$ cat src/rtl/fpga_controller.sv
// fpga_controller: edge-detected buttons drive memory navigation and a step/run FSM that pulses a systolic array.
// Ports: clk, rst (async active-high); start, stepping_enable, step, ReLU_activation, right, left,
// switch_mem_access, mem_read in; addr_FPGA, display_data, mem_sel, compute_step, busy, done out.
module fpga_controller #(
  parameter int WIDTH = 16,
  parameter int N = 4,
  parameter logic [11:0] RESULT_BASE = 12'h400
) (
  input  logic                    clk,
  input  logic                    rst,
  input  logic                    start,
  input  logic                    stepping_enable,
  input  logic                    step,
  input  logic                    ReLU_activation,
  input  logic                    right,
  input  logic                    left,
  input  logic                    switch_mem_access,
  input  logic signed [WIDTH-1:0] mem_read,
  output logic [11:0]             addr_FPGA,
  output logic signed [WIDTH-1:0] display_data,
  output logic                    mem_sel,
  output logic                    compute_step,
  output logic                    busy,
  output logic                    done
);
  localparam int CELLS = N * N;
  localparam int OW = CELLS > 1 ? $clog2(CELLS) : 1;
  localparam int STEPS = 3 * N - 2;
  localparam int CW = $clog2(STEPS + 1);
  localparam logic [OW-1:0] LAST = OW'(CELLS - 1);
  typedef enum logic [1:0] {IDLE, RUN, STEP, DONE} state_t;
  state_t state, state_nx;
  logic [4:0] btn, btn_q, ev;
  logic [OW-1:0] offset, offset_nx;
  logic [CW-1:0] cnt;
  logic launch, go_right, go_left;
  // ev bits: 4 start, 3 step, 2 right, 1 left, 0 switch
  assign btn = {start, step, right, left, switch_mem_access};
  assign ev = btn & ~btn_q;
  assign busy = state == RUN || state == STEP;
  assign done = state == DONE;
  assign launch = ev[4] & ~busy;
  assign compute_step = state == RUN || (state == STEP && ev[3]);
  assign go_right = ~busy & ev[2] & ~ev[1];
  assign go_left = ~busy & ev[1] & ~ev[2];
  assign addr_FPGA = (mem_sel ? RESULT_BASE : 12'd0) + 12'(offset);
  always_comb begin
    offset_nx = offset;
    if (go_right) offset_nx = offset == LAST ? '0 : offset + 1'b1;
    if (go_left) offset_nx = offset == '0 ? LAST : offset - 1'b1;
  end
  always_comb begin
    state_nx = state;
    if (compute_step && cnt == CW'(STEPS - 1)) state_nx = DONE;
    if (launch) state_nx = stepping_enable ? STEP : RUN;
  end
  always_ff @(posedge clk or posedge rst) begin
    if (rst) begin
      state <= IDLE;
      btn_q <= '0;
      offset <= '0;
      mem_sel <= 1'b0;
      cnt <= '0;
      display_data <= '0;
    end else begin
      state <= state_nx;
      btn_q <= btn;
      offset <= offset_nx;
      mem_sel <= mem_sel ^ (ev[0] & ~busy);
      cnt <= launch ? '0 : compute_step ? cnt + 1'b1 : cnt;
      display_data <= ReLU_activation && mem_read < 0 ? '0 : mem_read;
    end
  end
endmodule

$ cat config.mk
export PLATFORM = asap7
export DESIGN_NAME = fpga_controller
export DESIGN_NICKNAME = d
export VERILOG_FILES = /design/src/rtl/fpga_controller.sv
export SDC_FILE = /design/constraint.sdc
export NUM_CORES = 1
export LEC_CHECK = 0
export ABC_AREA = 1
export BUFFER_PORTS_ARGS = -buffer_cell BUFx3_ASAP7_75t_R
export CAP_MARGIN = 25
export CORE_ASPECT_RATIO = 0.75
export CORE_MARGIN = 2
export CORE_UTILIZATION = 32
export CORNER = TC
export DETAILED_ROUTE_END_ITERATION = 7
export PLACE_DENSITY = 0.61
export SETUP_SLACK_MARGIN = 15.0
export SYNTH_ARGS = -nofsm -noshare
export SYNTH_HDL_FRONTEND = slang
export SYNTH_SLANG_ARGS = --single-unit
$ cat constraint.sdc
# times in ps, capacitances in fF
create_clock -name clk -period 440 [get_ports clk]
set_clock_uncertainty 5 [all_clocks]
set_input_delay 22 -clock clk [delete_from_list [all_inputs] [get_ports clk]]
set_output_delay 22 -clock clk [all_outputs]
set_load 5 [all_outputs]
$ cat asap7_excerpts/config.mk
# Some lines of asap7/config.mk
# The design's config.mk overrides what is set with ?=.
export DONT_USE_CELLS          = *x1p*_ASAP7* *xp*_ASAP7*
export DONT_USE_CELLS          += SDF* ICG*
export PLACE_DENSITY ?= 0.60
export MIN_ROUTING_LAYER       ?= M2
export MIN_CLK_ROUTING_LAYER   ?= M4
export MAX_ROUTING_LAYER       ?= M7
$ cat asap7_excerpts/tech.lef
# Some lines of asap7/lef/asap7_tech_1x_201209.lef
LAYER M1
  TYPE ROUTING ;
  DIRECTION VERTICAL ;
  PITCH 0.036 ;
  WIDTH 0.018 ;
END M1
LAYER M2
  TYPE ROUTING ;
  DIRECTION HORIZONTAL ;
  WIDTH 0.018 ;
  PITCH 0.045 0.036 ;
END M2
LAYER M3
  TYPE ROUTING ;
  DIRECTION VERTICAL ;
  PITCH 0.036 ;
  WIDTH 0.018 ;
END M3
LAYER M4
  TYPE ROUTING ;
  DIRECTION HORIZONTAL ;
  PITCH 0.048 ;
  WIDTH 0.024 ;
END M4
LAYER M5
  TYPE ROUTING ;
  DIRECTION VERTICAL ;
  PITCH 0.048 ;
  WIDTH 0.024 ;
END M5
LAYER M6
  TYPE ROUTING ;
  DIRECTION HORIZONTAL ;
  PITCH 0.064 ;
  WIDTH 0.032 ;
END M6
LAYER M7
  TYPE ROUTING ;
  DIRECTION VERTICAL ;
  PITCH 0.064 ;
  WIDTH 0.032 ;
  TYPE ROUTING ;
  DIRECTION VERTICAL ;
END M7
# Some lines of asap7/lef/asap7sc7p5t_28_R_1x_220121a.lef
SITE asap7sc7p5t
  CLASS CORE ;
  SIZE 0.054 BY 0.270 ;
END asap7sc7p5t
$ cat asap7_excerpts/setRC.tcl
# Some lines of asap7/setRC.tcl
# Resistance in kohm and capacitance in fF, per um of wire. Final timing uses extracted values instead.
set_layer_rc -layer M2 -resistance 4.62311E-02 -capacitance 1.84542E-01
set_layer_rc -layer M3 -resistance 3.63251E-02 -capacitance 1.53955E-01
set_layer_rc -layer M4 -resistance 2.03083E-02 -capacitance 1.89434E-01
set_layer_rc -layer M5 -resistance 1.93005E-02 -capacitance 1.71593E-01
set_layer_rc -layer M6 -resistance 1.18619E-02 -capacitance 1.76146E-01
set_layer_rc -layer M7 -resistance 1.25311E-02 -capacitance 1.47030E-01
set_wire_rc -signal -resistance 3.23151E-02 -capacitance 1.73323E-01
set_wire_rc -clock -resistance 5.13971E-02 -capacitance 1.44549E-01
$ cat asap7_excerpts/cells.lib
/* Excerpt of the cell library that the flow read, with its values unchanged. Cells: for some kinds
   of gate, the type with the most instances after synthesis (run 1). Some cells of the worst setup
   path after layout (run 1) are included. Delay tables are given for some arcs of that path, cut to
   the rows and columns near its slews and loads. Where several tables fit an arc's edges, the
   slowest sets its delay; tables that set no delay on this path are left out. All files have the
   units and conditions of the first. Everything else is left out. */
/* asap7/lib/NLDM/asap7sc7p5t_INVBUF_RVT_TT_nldm_220122.lib.gz */
library (asap7sc7p5t_INVBUF_RVT_TT_nldm_211120) {
  delay_model : table_lookup;
  capacitive_load_unit (1,ff);
  leakage_power_unit : "1pW";
  time_unit : "1ps";
  voltage_unit : "1V";
  input_threshold_pct_fall : 50;
  input_threshold_pct_rise : 50;
  nom_temperature : 25;
  nom_voltage : 0.7;
  output_threshold_pct_fall : 50;
  output_threshold_pct_rise : 50;
  slew_lower_threshold_pct_fall : 10;
  slew_lower_threshold_pct_rise : 10;
  slew_upper_threshold_pct_fall : 90;
  slew_upper_threshold_pct_rise : 90;
  operating_conditions (PVT_0P7V_25C) {
    process : 1;
    temperature : 25;
    voltage : 0.7;
  }
  lu_table_template (delay_template_7x7_x1) {
    variable_1 : input_net_transition;
    variable_2 : total_output_net_capacitance;
  }
  cell (BUFx2_ASAP7_75t_R) {
    area : 0.0729;
    leakage_power () {
      value : 136.426;
    }
    pin (Y) {
      direction : output;
      function : "A";
      max_capacitance : 92.16;
    }
    pin (A) {
      direction : input;
      capacitance : 0.534279;
      rise_capacitance : 0.534279;
      fall_capacitance : 0.53423;
    }
  }
  cell (BUFx3_ASAP7_75t_R) {
    area : 0.08748;
    pin (Y) {
      direction : output;
      function : "A";
      max_capacitance : 92.16;
      timing () {
        related_pin : "A";
        timing_sense : positive_unate;
        timing_type : combinational;
        cell_rise (delay_template_7x7_x1) {
          index_1 ("10, 20");
          index_2 ("2.88, 5.76");
          values ( \
            "19.5031, 23.7218", \
            "22.7706, 26.961" \
          );
        }
      }
    }
    pin (A) {
      direction : input;
      capacitance : 0.62959;
      rise_capacitance : 0.62959;
      fall_capacitance : 0.629566;
    }
  }
  cell (INVx1_ASAP7_75t_R) {
    area : 0.04374;
    leakage_power () {
      value : 51.1588;
    }
    pin (Y) {
      direction : output;
      function : "!A";
      max_capacitance : 46.08;
    }
    pin (A) {
      direction : input;
      capacitance : 0.619928;
      rise_capacitance : 0.619928;
      fall_capacitance : 0.619647;
    }
  }
  cell (INVx4_ASAP7_75t_R) {
    area : 0.08748;
    pin (Y) {
      direction : output;
      function : "!A";
      max_capacitance : 184.32;
      timing () {
        related_pin : "A";
        timing_sense : negative_unate;
        timing_type : combinational;
        cell_rise (delay_template_7x7_x1) {
          index_1 ("40, 80, 160");
          index_2 ("2.88, 5.76, 11.52");
          values ( \
            "14.9641, 20.2065, 28.0286", \
            "20.1329, 27.3178, 38.2356", \
            "27.1464, 37.1948, 52.3909" \
          );
        }
      }
    }
    pin (A) {
      direction : input;
      capacitance : 2.33645;
      rise_capacitance : 2.3361;
      fall_capacitance : 2.33645;
    }
  }
}
/* asap7/lib/NLDM/asap7sc7p5t_OA_RVT_TT_nldm_211120.lib.gz */
library (asap7sc7p5t_OA_RVT_TT_nldm_211120) {
  lu_table_template (delay_template_7x7_x1) {
    variable_1 : input_net_transition;
    variable_2 : total_output_net_capacitance;
  }
  cell (OAI21x1_ASAP7_75t_R) {
    area : 0.11664;
    pin (Y) {
      direction : output;
      function : "(!A1 * !A2) + (!B)";
      max_capacitance : 46.08;
      timing () {
        related_pin : "B";
        timing_sense : negative_unate;
        timing_type : combinational;
        when : "(!A1 * A2)";
        cell_fall (delay_template_7x7_x1) {
          index_1 ("20, 40");
          index_2 ("2.88, 5.76");
          values ( \
            "19.373, 27.5656", \
            "25.0625, 34.3845" \
          );
        }
      }
    }
    pin (A1) {
      direction : input;
      capacitance : 1.1124;
      rise_capacitance : 1.1124;
      fall_capacitance : 1.09705;
    }
    pin (A2) {
      direction : input;
      capacitance : 0.952497;
      rise_capacitance : 0.952497;
      fall_capacitance : 0.952422;
    }
    pin (B) {
      direction : input;
      capacitance : 1.25069;
      rise_capacitance : 1.24855;
      fall_capacitance : 1.25069;
    }
  }
}
/* asap7/lib/NLDM/asap7sc7p5t_SEQ_RVT_TT_nldm_220123.lib */
library (asap7sc7p5t_SEQ_RVT_TT_nldm_220123) {
  lu_table_template (delay_template_7x7) {
    variable_1 : input_net_transition;
    variable_2 : total_output_net_capacitance;
  }
  cell (DFFASRHQNx1_ASAP7_75t_R) {
    area : 0.37908;
    leakage_power () {
      value : 288.555;
    }
    pin (QN) {
      direction : output;
      function : "IQN";
      max_capacitance : 46.08;
      timing () {
        related_pin : "CLK";
        timing_sense : non_unate;
        timing_type : rising_edge;
        cell_fall (delay_template_7x7) {
          index_1 ("10, 20, 40, 80");
          index_2 ("2.88, 5.76, 11.52");
          values ( \
            "68.9454, 82.3745, 103.994", \
            "72.3062, 85.7377, 107.359", \
            "77.9739, 91.4094, 113.046", \
            "86.1947, 99.6339, 121.274" \
          );
        }
      }
    }
    pin (CLK) {
      direction : input;
      capacitance : 0.462899;
      rise_capacitance : 0.462899;
      fall_capacitance : 0.461096;
    }
    pin (D) {
      direction : input;
      capacitance : 0.561679;
      rise_capacitance : 0.561679;
      fall_capacitance : 0.558755;
    }
    pin (RESETN) {
      direction : input;
      capacitance : 0.73979;
      rise_capacitance : 0.73979;
      fall_capacitance : 0.737324;
    }
    pin (SETN) {
      direction : input;
      capacitance : 1.07945;
      rise_capacitance : 1.07724;
      fall_capacitance : 1.07945;
    }
    ff (IQN,IQNN) {
      clear : "!SETN";
      clocked_on : "CLK";
      next_state : "!D";
      preset : "!RESETN";
    }
  }
}
/* asap7/lib/NLDM/asap7sc7p5t_SIMPLE_RVT_TT_nldm_211120.lib.gz */
library (asap7sc7p5t_SIMPLE_RVT_TT_nldm_211120) {
  lu_table_template (delay_template_7x7_x1) {
    variable_1 : input_net_transition;
    variable_2 : total_output_net_capacitance;
  }
  cell (NAND2x1_ASAP7_75t_R) {
    area : 0.08748;
    leakage_power () {
      value : 91.2355;
    }
    pin (Y) {
      direction : output;
      function : "(!A) + (!B)";
      max_capacitance : 46.08;
    }
    pin (A) {
      direction : input;
      capacitance : 0.990183;
      rise_capacitance : 0.990183;
      fall_capacitance : 0.953971;
    }
    pin (B) {
      direction : input;
      capacitance : 0.990331;
      rise_capacitance : 0.988843;
      fall_capacitance : 0.990331;
    }
  }
  cell (NOR2x1_ASAP7_75t_R) {
    area : 0.08748;
    leakage_power () {
      value : 82.0628;
    }
    pin (Y) {
      direction : output;
      function : "(!A * !B)";
      max_capacitance : 46.08;
    }
    pin (A) {
      direction : input;
      capacitance : 1.00136;
      rise_capacitance : 0.963743;
      fall_capacitance : 1.00136;
    }
    pin (B) {
      direction : input;
      capacitance : 1.01718;
      rise_capacitance : 1.01718;
      fall_capacitance : 1.01471;
    }
  }
  cell (XOR2x2_ASAP7_75t_R) {
    area : 0.16038;
    pin (Y) {
      direction : output;
      function : "(A * !B) + (!A * B)";
      max_capacitance : 92.16;
      timing () {
        related_pin : "B";
        timing_sense : negative_unate;
        timing_type : combinational;
        when : "A";
        cell_rise (delay_template_7x7_x1) {
          index_1 ("40, 80");
          index_2 ("5.76, 11.52, 23.04");
          values ( \
            "53.9766, 65.8144, 88.7999", \
            "62.2897, 74.1808, 97.1982" \
          );
        }
      }
    }
    pin (A) {
      direction : input;
      capacitance : 0.920837;
      rise_capacitance : 0.839147;
      fall_capacitance : 0.920837;
    }
    pin (B) {
      direction : input;
      capacitance : 0.972031;
      rise_capacitance : 0.972031;
      fall_capacitance : 0.964337;
    }
  }
}
; ---- After elaboration in Yosys (flattened, before gate mapping)
; Cells that the tools add are included.
[totals]
reg_bits = 32
input_bits = 25
out_inout_bits = 32
wordCells = 48
[op_classes]
add_sub_neg = 4
n_lt_le_gt_ge = 1
n_eq_ne = 5
n_mux = 11
n_bitwise = 12
n_reduce_logical = 9
[ops]
columns = op, count
row1 = 4-bit 2-to-1 mux, 6
row2 = "16-bit by 1-bit less-than comparator with 1-bit output, second input constant", 1
row3 = 16-bit 2-to-1 mux, 1
row4 = 11-bit by 4-bit adder with 12-bit output, 1
row5 = 11-bit 2-to-1 mux, 1
row6 = "4-bit by 1-bit adder with 4-bit output, second input constant", 2
row7 = "4-bit == test, second input constant", 2
row8 = 1-bit AND, 6
row9 = 2-bit 2-to-1 mux, 3
row10 = 2-bit nonzero test, 3
row11 = 5-bit AND, 1
row12 = 5-bit inverter, 1
row13 = "2-bit == test, second input constant", 2
row14 = 4-bit logical NOT, 1
row15 = "4-bit by 1-bit subtractor with 4-bit output, second input constant", 1
row16 = 1-bit logical AND, 3
row17 = 1-bit inverter, 3
row18 = "2-bit by 1-bit == test with 1-bit output, second input constant", 1
row19 = 1-bit logical OR, 2
row20 = 1-bit XOR, 1

; ---- Depth between registers and ports, before layout
; Gate-level depths: netlist (run 1).
[logic_depth]
word_depth = 7
ltp_mapped = 7
mapped_depth_nobuf = 7

; ---- Least setup slack after synthesis (run 1)
; Ideal clock, no wire load.
[synth_path]
path_kind = reg2reg
start = register state[0]
end = register cnt[2]
setup_ps = 21.6
arrival_ps = 241.5
t_required_ps = 413.4
path_slack_ps = 171.9
stages_incl_launch_ff = 7
path_buffers = 1
period_less_slack_ps = 268.1
cell_sequence = DFFASRHQNx1 > BUFx6f > XOR2x2 > OAI21x1 > OR3x1 > AND2x4 > NOR2x2
[synth_between]
elab_chain_cells = 5
word_cells_on_any_way = 9
classes_between = eq/ne: 2 / mux: 1 / bitwise: 2 / reduce/logical: 4
[synth_lines]
columns = item, line
row1 = start: declaration, 32  ; state_t state, state_nx;
row2 = start signal: assignment, 66  ; state <= state_nx;
row3 = 2-bit by 1-bit == test with 1-bit output or 2-bit == test (tied branches), 40  ; assign busy = state == RUN || state == STEP;
row4 = 1-bit logical OR *, 40
row5 = net busy, 23  ; output logic busy,
row6 = 1-bit inverter *, 42  ; assign launch = ev[4] & ~busy;
row7 = 1-bit AND *, 42
row8 = 4-bit 2-to-1 mux or 2-bit nonzero test (tied branches), -
row9 = end signal: assignment, 70  ; cnt <= launch ? '0 : compute_step ? cnt + 1'b1 : cnt;
row10 = end: declaration, 35  ; logic [CW-1:0] cnt;
; Mark *: on every way through the listed nets, which the timed path passes. The rest lies on a longest branch.
; A chain may end at the register's enable or synchronous reset.

; ---- Worst setup path after layout (run 1)
[layout_path]
start = register state[0]
end = output compute_step
[layout_between]
elab_chain_cells = 3
word_cells_on_any_way = 4
classes_between = eq/ne: 2 / reduce/logical: 2
[layout_lines]
columns = item, line
row1 = 2-bit == test, 43  ; assign compute_step = state == RUN || (state == STEP && ev[3]);
row2 = 1-bit logical AND, 43
row3 = 1-bit logical OR *, 43
row4 = end: declaration, 22  ; output logic compute_step,
; Mark *: on every way between the ends. The rest lies on a longest branch, timed or not.

; ---- Use of the excerpt's cells after synthesis (run 1)
[synth_cell_usage]
columns = cell, count, area_um2
row1 = INVx1, 46, 2.012
row2 = DFFASRHQNx1, 32, 12.131
row3 = NOR2x1, 23, 2.012
row4 = NAND2x1, 15, 1.312
row5 = BUFx2, 9, 0.656
row6 = XOR2x2, 5, 0.802
row7 = OAI21x1, 4, 0.467
row8 = INVx4, 1, 0.087
row9 = types not in the excerpt (18), 32, 3.514
row10 = total, 167, 22.993

; ---- Cell delays on the worst setup path of the routed design (run 1)
; Loads are pin plus wire capacitance. Wire resistance can move a delay away from a plain table lookup.
[layout_path_start]
path_kind = reg2out
launch_clock_arrival_ps = 50.8
[layout_path_arcs]
columns = cell, arc, edge_in_out, input_wire_delay_ps, input_slew_ps, fanout, load_cap_fF, cell_delay_ps, out_arrival_ps
row1 = DFFASRHQNx1, CLK -> QN, rise -> fall, 0.0, 30.8, 5, 4.83, 84.3, 135.1
row2 = XOR2x2, B -> Y, fall -> rise, 0.2, 53.4, 5, 5.95, 56.8, 192.1
row3 = OAI21x1, B -> Y, rise -> fall, 0.5, 33.3, 4, 5.63, 31.3, 223.9
row4 = INVx4, A -> Y, fall -> rise, 0.7, 44.0, 3, 2.51, 14.7, 239.3
row5 = BUFx3, A -> Y, rise -> rise, 0.3, 16.4, 1, 5.30, 24.7, 264.3
[layout_path_end]
arrival_ps = 265.2
t_required_ps = 413.0
path_slack_ps = 147.8

==> reports/metrics.cfg, run 1 <==
[logic_synthesis]
avgSynthCellArea_sq_um=0.138
yosysSeqAreaShare_pct=52.8
synthCells=167
syn_area_sq_um=23.0
ys_types=26
synth_seq_cells=32
yosys_warnings=1

[final_layout]
area_growth_pct=49.1
num-nets-final=328
n_antenna_cell=0
drive_gt1_share_pct=41.8
final.fill_count=381

[timing]
fin_ws_ps=148
fin_crit_sh_pct=66.4
rsz0062_at_grt=false
whs_ps=10.1
fmax_mhz=3420
min_period_ps=292
timing.setup.tns_ps=0
drv_slew=0
max_slew_margin_pct=70.2
worst_pin_slew_ps=95.4
setup_viol=0
finalHoldViolCount=0

[floorplan]
start_util_pct=33.7
dieArea_sq_um=156
row_count=26
num_io_pins=57
fp.dieH_um=11.3
core_sq_um=68.2
die_width_um=13.8

[drt]
drtIter0Drc=24
firstDrtPassIters=4
viasPerCell=4.81
wl_um=476
num_vias=1714
remaining_drc_errors=0
post_drt_wl_per_cell_um=1.34
final_antenna_net_count=0

[placed_design]
io_buffers=49
dp_hpwl_um=372
post-place-ws_ps=169
gp_congestion=0.536

[run_status]
status=finished clean

[setup_path]
slowest_stage=DFFASRHQNx1
crit_type=flip-flop to primary output
cp_slowest_stage_delay_ps=84
path_cells=XOR2x2 > OAI21x1 > INVx4 > BUFx3
worstPathRequired_ps=413
path_max_fanout=5
worstPathArrival_ps=265
startpoint_type=flip-flop
worst_setup_path_end_kind=primary output

[grt]
overflow=0
grt_pass1_wl_um=767
grt_pass1_vias=1665
grt_util_all_layers_pct=3.81
grt_max_degree=33

[clock_network]
cts_buffer_depth=2
cts_root_buf=BUFx2
cts_tree=done
clk_latency_ps=51
numCtsBuffers=5
path_clk_slew_ps=31
cts_sinks=32
htreeDepth=2

[pwr]
ir_drop_mv=3.15
total_leakage_power_uw=0.0226
finalPower_uw=349
p_per_area_nw_per_um2=10200

[min_path]
holdCritPathClass=input pin to async pin

[job]
max_cap_viol_count=0

## cell usage in the layout (no fill, tap or decap), drive strengths merged
cell	count
AO22	1
AND2	5
OR3	2
AND3	4
AO21	3
BUF	109
DFFASRHQN	32
INV	48
TIEHI	32
OR2	1
XOR2	5
OAI21	4
NOR2	24
XNOR2	1
AOI21	3
AND4	1
OA21	2
NAND3	2
TIELO	7
NAND2	15
NOR3	3
## cells in the mapped netlist
| library cell | count | share of area [%] |
|---|---|---|
| AND2x2 | 4 | 1.5 |
| AND2x4 | 1 | 0.63 |
| AND3x1 | 3 | 1.1 |
| AND3x2 | 1 | 0.44 |
| AND4x1 | 1 | 0.44 |
| AO21x1 | 3 | 1.1 |
| AO22x1 | 1 | 0.57 |
| AOI21x1 | 3 | 1.5 |
| BUFx2 | 9 | 2.9 |
| BUFx6f | 1 | 0.63 |
| DFFASRHQNx1 | 32 | 53 |
| INVx1 | 46 | 8.8 |
| INVx4 | 1 | 0.38 |
| NAND2x1 | 15 | 5.7 |
| NAND3x1 | 2 | 1.4 |
| NOR2x1 | 23 | 8.8 |
| NOR2x2 | 1 | 0.63 |
| NOR3x1 | 3 | 2.1 |
| OA21x2 | 2 | 0.89 |
| OAI21x1 | 4 | 2.0 |
| OR2x2 | 1 | 0.38 |
| OR3x1 | 2 | 0.76 |
| TIEHIx1 | 1 | 0.19 |
| TIELOx1 | 1 | 0.19 |
| XNOR2x2 | 1 | 0.70 |
| XOR2x2 | 5 | 3.5 |
## critical path, delay by kind of cell, from the launching register on
family,cells,cell delay (ps)
XOR/XNOR,1,57
AO/OA/AOI/OAI,1,31
buffers and inverters,2,39
flip-flops,1,84
## cell families (layout without fill, tap and decap cells)
kind of cell	Yosys count	after routing	synth area share, %
flip-flops	32	32	52.8
AND/OR/NAND/NOR	57	57	23.9
buffers and inverters	57	157	12.6
AO/OA/AOI/OAI	13	13	6.15
XOR/XNOR	6	6	4.19
other	2	39	0.380
## path summary, 6_finish.rpt
kind	from	endpoint	slack (ps)	depth (start not counted)
max in group asynchronous	rst	display_data[11]	388	4
min	rst	display_data[1]	10	4
max reg2reg	state[0]	cnt[2]	168	5
min reg2reg	offset[3]	offset[3]	69	3
max	state[0]	compute_step	148	4
min in group clk	mem_read[15]	display_data[15]	11	5
## through the flow
step	cell area [sq um]	util, %	cells
2_1_floorplan	24.6	-	204
3_3_place_gp	29.7	43.5	296
3_5_place_dp	29.7	43.5	296
4_1_cts	34.3	50.2	356
5_1_grt	34.3	50.2	356
6_report	34.3	50.2	356
## per-layer routing
layer	vias up	GRT usage (%)	routed length [um]
M7	-	0	0
M6	0	0	0
M5	0	1.58	30
M4	36	3.19	70
M3	112	7.02	209
M2	865	7.04	165
M1	701	-	-
## sequential cells by signal, indices dropped and copies added (netlist names)
name          flops
btn_q             5
state             2
display_data     16
offset            4
mem_sel           1
cnt               4
## area by class of cell
| cell class | instances | area (sq um) | area share (%) |
|---|---|---|---|
| Clock inverter | 1 | 0.0729 | 0.213 |
| Tie cell | 39 | 1.71 | 4.98 |
| Timing Repair Buffer | 102 | 8.16 | 23.8 |
| Multi-Input combinational cell | 76 | 7.87 | 23.0 |
| Tap cell | 52 | 1.52 | 4.42 |
| Sequential cell | 32 | 12.1 | 35.4 |
| Clock buffer | 7 | 0.714 | 2.08 |
| Inverter | 47 | 2.10 | 6.13 |
## power by group
group / switching (uW) / total (uW) / leakage (uW) / internal [uW]
registers: 16.2 / 110 / 0.00553 / 94.1
logic: 105 / 182 / 0.0162 / 76.4
clock network: 28.8 / 56.4 / 0.000895 / 27.6
## what timing repair did
action / in CTS / in global routing
endpoints found under the setup margin: 0 / 0
hold buffers: 52 / 0
hold endpoints to repair: 56 / 0
gates resized for setup: 0 / 0
setup buffers: 0 / 0
No activity file was read; power rests on OpenSTA's default activity.
==> run 2: changes to the inputs <==
clock period = 270 ps   (was 440 ps; I/O delays follow)
==> run 2 against run 1 <==
Effect of this change:
- register-to-register slack got worse by 150 ps
- via count rose by 11%
- die area did not move
- highest routed layer unchanged
- clock power rose by 59%
- largest cell class unchanged
==> reports/metrics.cfg, run 2 (synthesized netlist as in run 1, its figures left out) <==
[setup_path]
worstPathRequired_ps=317
path_max_fanout=6
worst_r2r_path_depth=6
r2r_slack_ps=17
worst_setup_path_end_kind=flip-flop
r2r_start=state[0]
startpoint_type=flip-flop
r2r-end=state[1]
worstPathArrival_ps=300
crit_type=flip-flop to flip-flop

[clock_network]
cts_root_buf=BUFx2
clk_latency_ps=53
cts_tree=done
cts_sinks=32
path_clk_slew_ps=32
numCtsBuffers=5
htreeDepth=2
cts_buffer_depth=2

[drt]
viasPerCell=4.95
firstDrtPassIters=2
wl_m2_um=186
num_vias=1910
drtIter0Drc=34
routed-wl-m3_um=225
remaining_drc_errors=0
m4_length_um=83
post_drt_wl_per_cell_um=1.35
wl_um=523
final_antenna_net_count=0

[min_path]
holdCritPathClass=input pin to flip-flop
min-delay-start=mem_read[5]
hold_end=display_data[5]
whs_path_depth=5

[grt]
grt_max_degree=33
overflow=0
grt_pass1_wl_um=856
grt_util_all_layers_pct=4.26
grt_pass1_vias=1868

[final_layout]
largestRegisters=display_data: 16 flops, btn_q: 5 flops
final_common_cell=BUFx2
largest_reg_flops=16
largest_register=display_data
drive_gt1_share_pct=47.6
final.fill_count=370
final_area_sq_um=36.7
final_util_pct=53.8
layout_common_cells=BUFx2 (75), BUFx3 (61), INVx1 (45)
n_antenna_cell=0
area_growth_pct=59.5
num-nets-final=358

[floorplan]
fp.dieH_um=11.3
start_util_pct=33.7
core_sq_um=68.2
row_count=26
die_width_um=13.8
num_io_pins=57
dieArea_sq_um=156

[timing]
drv_slew=0
max_slew_margin_pct=69.6
rsz0062_at_grt=true
fmax_mhz=3960
fin_ws_ps=17.2
finalHoldViolCount=0
worst_pin_slew_ps=97.3
setup_viol=0
timing.setup.tns_ps=0
min_period_ps=253
fin_crit_sh_pct=93.6

[pwr]
finalPower_uw=622
total_leakage_power_uw=0.0254
p_per_area_nw_per_um2=17000
ir_drop_mv=6.73

[placed_design]
dpl_cell_area_sq_um=29.9
dp_hpwl_um=380
post-place-ws_ps=16.6
gp_congestion=0.518
io_buffers=49

[run_status]
status=finished clean

[job]
max_cap_viol_count=0

==> run 2: worst max-delay path, cell delays in order, from the launching register on <==
cell and delay [ps]:
DFFASRHQNx1 74, BUFx3 27, XNOR2x2 38, NAND3x1 34, INVx2 21, AO21x1 28
OA21x2 25
==> run 2: worst max path at each step <==
stage	endpoint	cells after the start	slack (ps)	start
3_3_place_gp	cnt[2]	5	21	state[0]
3_5_place_dp	cnt[2]	5	17	state[0]
6_report	state[1]	6	17	state[0]
4_1_cts	state[1]	6	12	state[0]
5_1_grt	state[0]	6	6	state[0]
2_1_floorplan	cnt[2]	5	2	state[1]
==> run 2: layer usage <==
| metal | GRT usage [%] | vias up | part of all wire, % |
|---|---|---|---|
| M7 | 0 | - | 0 |
| M6 | 0 | 0 | 0 |
| M1 | - | 761 | - |
| M3 | 7.99 | 124 | 43 |
| M2 | 7.89 | 990 | 36 |
| M5 | 1.66 | 0 | 5.4 |
| M4 | 3.44 | 35 | 16 |
==> run 2: stage by stage <==
step                      hold WS (ps)  std cells
final                             3.83        386
after global routing             0.708        386
after CTS                        0.182        381
after detailed placement          13.7        298
after global placement            13.6        298
after floorplan                  -1.88        204
==> run 2: repair_timing <==
action                                  4_1_cts  5_1_grt
pin swaps                                     2        1
resized for setup                             1        1
hold buffers                                 66        4
endpoints found under the setup margin        2        6
setup buffers                                 9        1
endpoints found under the hold margin        59        4
==> run 2: layout make-up <==
| cell class | instances | area [sq um] | area share [%] |
|---|---|---|---|
| clock buffer | 6 | 0.569 | 1.55 |
| clock inverter | 2 | 0.160 | 0.437 |
| inverter | 47 | 2.11 | 5.76 |
| multi-input combinational | 76 | 7.93 | 21.6 |
| sequential | 32 | 12.1 | 33.1 |
| tap | 52 | 1.52 | 4.13 |
| tie | 39 | 1.71 | 4.65 |
| timing repair buffer | 132 | 10.6 | 28.8 |
==> run 2: where the power goes <==
group | total (uW) | leakage, uW | internal, uW | switching [uW]
Combinational | 355 | 0.0190 | 167 | 188
Clock | 89.5 | 0.000827 | 37.6 | 51.9
Sequential | 178 | 0.00553 | 153 | 24.5
Total | 622 | 0.0254 | 358 | 264
==> run 3: changes to the inputs <==
RECOVER_POWER = 25   (was default)
==> run 3 against run 2 <==
Effect of this change:
- flip-flop and latch count is the same
- combinational power about the same
- largest cell class unchanged
- die area unchanged
- critical path depth stayed put
- cell count unchanged
- critical path type unchanged
- clock-buffer cell count unchanged
- setup slack unchanged
- non-clock buffer count unchanged
- register-to-register slack hardly changed
- hold slack is the same
==> reports/metrics.cfg, run 3 (synthesized netlist as in run 1, its figures left out) <==
[run_status]
status=finished clean

[drt]
m4_length_um=83
wl_m2_um=186
remaining_drc_errors=0
firstDrtPassIters=2
post_drt_wl_per_cell_um=1.35
top_layer_used=M5
wl_um=523
drtIter0Drc=34
routed-wl-m3_um=225
final_antenna_net_count=0
viasPerCell=4.94
num_vias=1908

[placed_design]
gp_congestion=0.518
dp_hpwl_um=380
io_buffers=49

[final_layout]
layout_common_cells=BUFx2 (79), BUFx3 (57), INVx1 (45)
drive_gt1_share_pct=47.6
num-nets-final=358
largest_register=display_data
final_common_cell=BUFx2
n_antenna_cell=0
largestRegisters=display_data: 16 flops, btn_q: 5 flops
largest_reg_flops=16
area_growth_pct=59.3

[clock_network]
path_clk_slew_ps=32
numCtsBuffers=5
clk_latency_ps=53
cts_root_buf=BUFx2
cts_sinks=32
cts_buffer_depth=2
cts_tree=done
htreeDepth=2

[pwr]
ir_drop_mv=6.73
total_leakage_power_uw=0.0252
p_per_area_nw_per_um2=17000

[grt]
grt_pass1_wl_um=856
grt_pass1_vias=1868
grt_max_degree=33
grt_util_all_layers_pct=4.26
overflow=0

[floorplan]
fp.dieH_um=11.3
num_io_pins=57
core_sq_um=68.2
row_count=26
start_util_pct=33.7
die_width_um=13.8
dieArea_sq_um=156

[timing]
whs_ps=3.83
timing.setup.tns_ps=0
min_period_ps=253
max_slew_margin_pct=56.1
fin_crit_sh_pct=93.6
rsz0062_at_grt=true
worst_pin_slew_ps=140
setup_viol=0
finalHoldViolCount=0
fmax_mhz=3960
drv_slew=0

[min_path]
hold_end=display_data[5]
min-delay-start=mem_read[5]
whs_path_depth=5
holdCritPathClass=input pin to flip-flop

[setup_path]
path_max_fanout=6
path_buf_inv=2
worst_r2r_path_depth=6
r2r_slack_ps=17
worstPathArrival_ps=300
worstPathRequired_ps=317
worst_setup_path_end_kind=flip-flop
startpoint_type=flip-flop
slowest_stage=DFFASRHQNx1
path_cells=BUFx3 > XNOR2x2 > NAND3x1 > INVx2 > AO21x1 > OA21x2
cp_slowest_stage_delay_ps=74
crit_type=flip-flop to flip-flop
r2r_start=state[0]
r2r-end=state[1]
path_delay_family=flip-flops

[job]
max_cap_viol_count=0

## run 3: cell types whose count changed in the layout (fill, tap and decap cells not counted)
cell	before	now
BUFx3	61	57
BUFx2	75	79
## run 3: cell type report
cell class | instances | area, sq um
Fill cell | 369 | 31.6
Tie cell | 39 | 1.71
Sequential cell | 32 | 12.1
Clock buffer | 6 | 0.569
Inverter | 47 | 2.11
Multi-Input combinational cell | 76 | 7.93
Timing Repair Buffer | 132 | 10.5
Clock inverter | 2 | 0.160
Tap cell | 52 | 1.52
## run 3: worst max-delay path by stage
stage / start / to / slack (ps) / cells after the start
6_report: state[0] / state[1] / 17 / 6
5_1_grt: state[0] / state[0] / 6 / 6
4_1_cts: state[0] / state[1] / 12 / 6
3_5_place_dp: state[0] / cnt[2] / 17 / 5
3_3_place_gp: state[0] / cnt[2] / 21 / 5
2_1_floorplan: state[1] / cnt[2] / 2 / 5
## run 3: metrics by stage
step	util (%)	area, sq um	worst slack (ps)	power (uW)	instances
finish	53.7	36.6	17.2	622	386
global route	53.7	36.6	6.13	648	386
CTS	53.2	36.3	11.7	621	381
detailed placement	43.9	29.9	16.6	486	298
global placement	43.9	29.9	20.5	484	298
floorplan	-	24.7	2.04	411	204
## run 3: what timing repair did
action                                  4_1_cts  5_1_grt
setup buffers                                 9        1
endpoints found under the hold margin        59        4
pin swaps                                     2        1
endpoints found under the setup margin        2        6
hold buffers                                 66        4
gates resized for setup                       1        1
## run 3: routing by layer
layer / up-vias / track usage [%]
M1: 761 / -
M2: 988 / 7.89
M3: 124 / 7.99
M4: 35 / 3.44
M5: 0 / 1.66
M6: 0 / 0
M7: - / 0
## run 3: where the power goes
part	internal [uW]	total (uW)	switching (uW)
Combinational	167	355	188
Sequential	153	178	24.5
Clock	37.6	89.5	51.9
Total	358	622	264
## run 3: worst register-to-register path, stage by stage (launching register included)
cell	delay, ps
DFFASRHQNx1	74
BUFx3	27
XNOR2x2	38
NAND3x1	34
INVx2	21
AO21x1	29
OA21x2	25
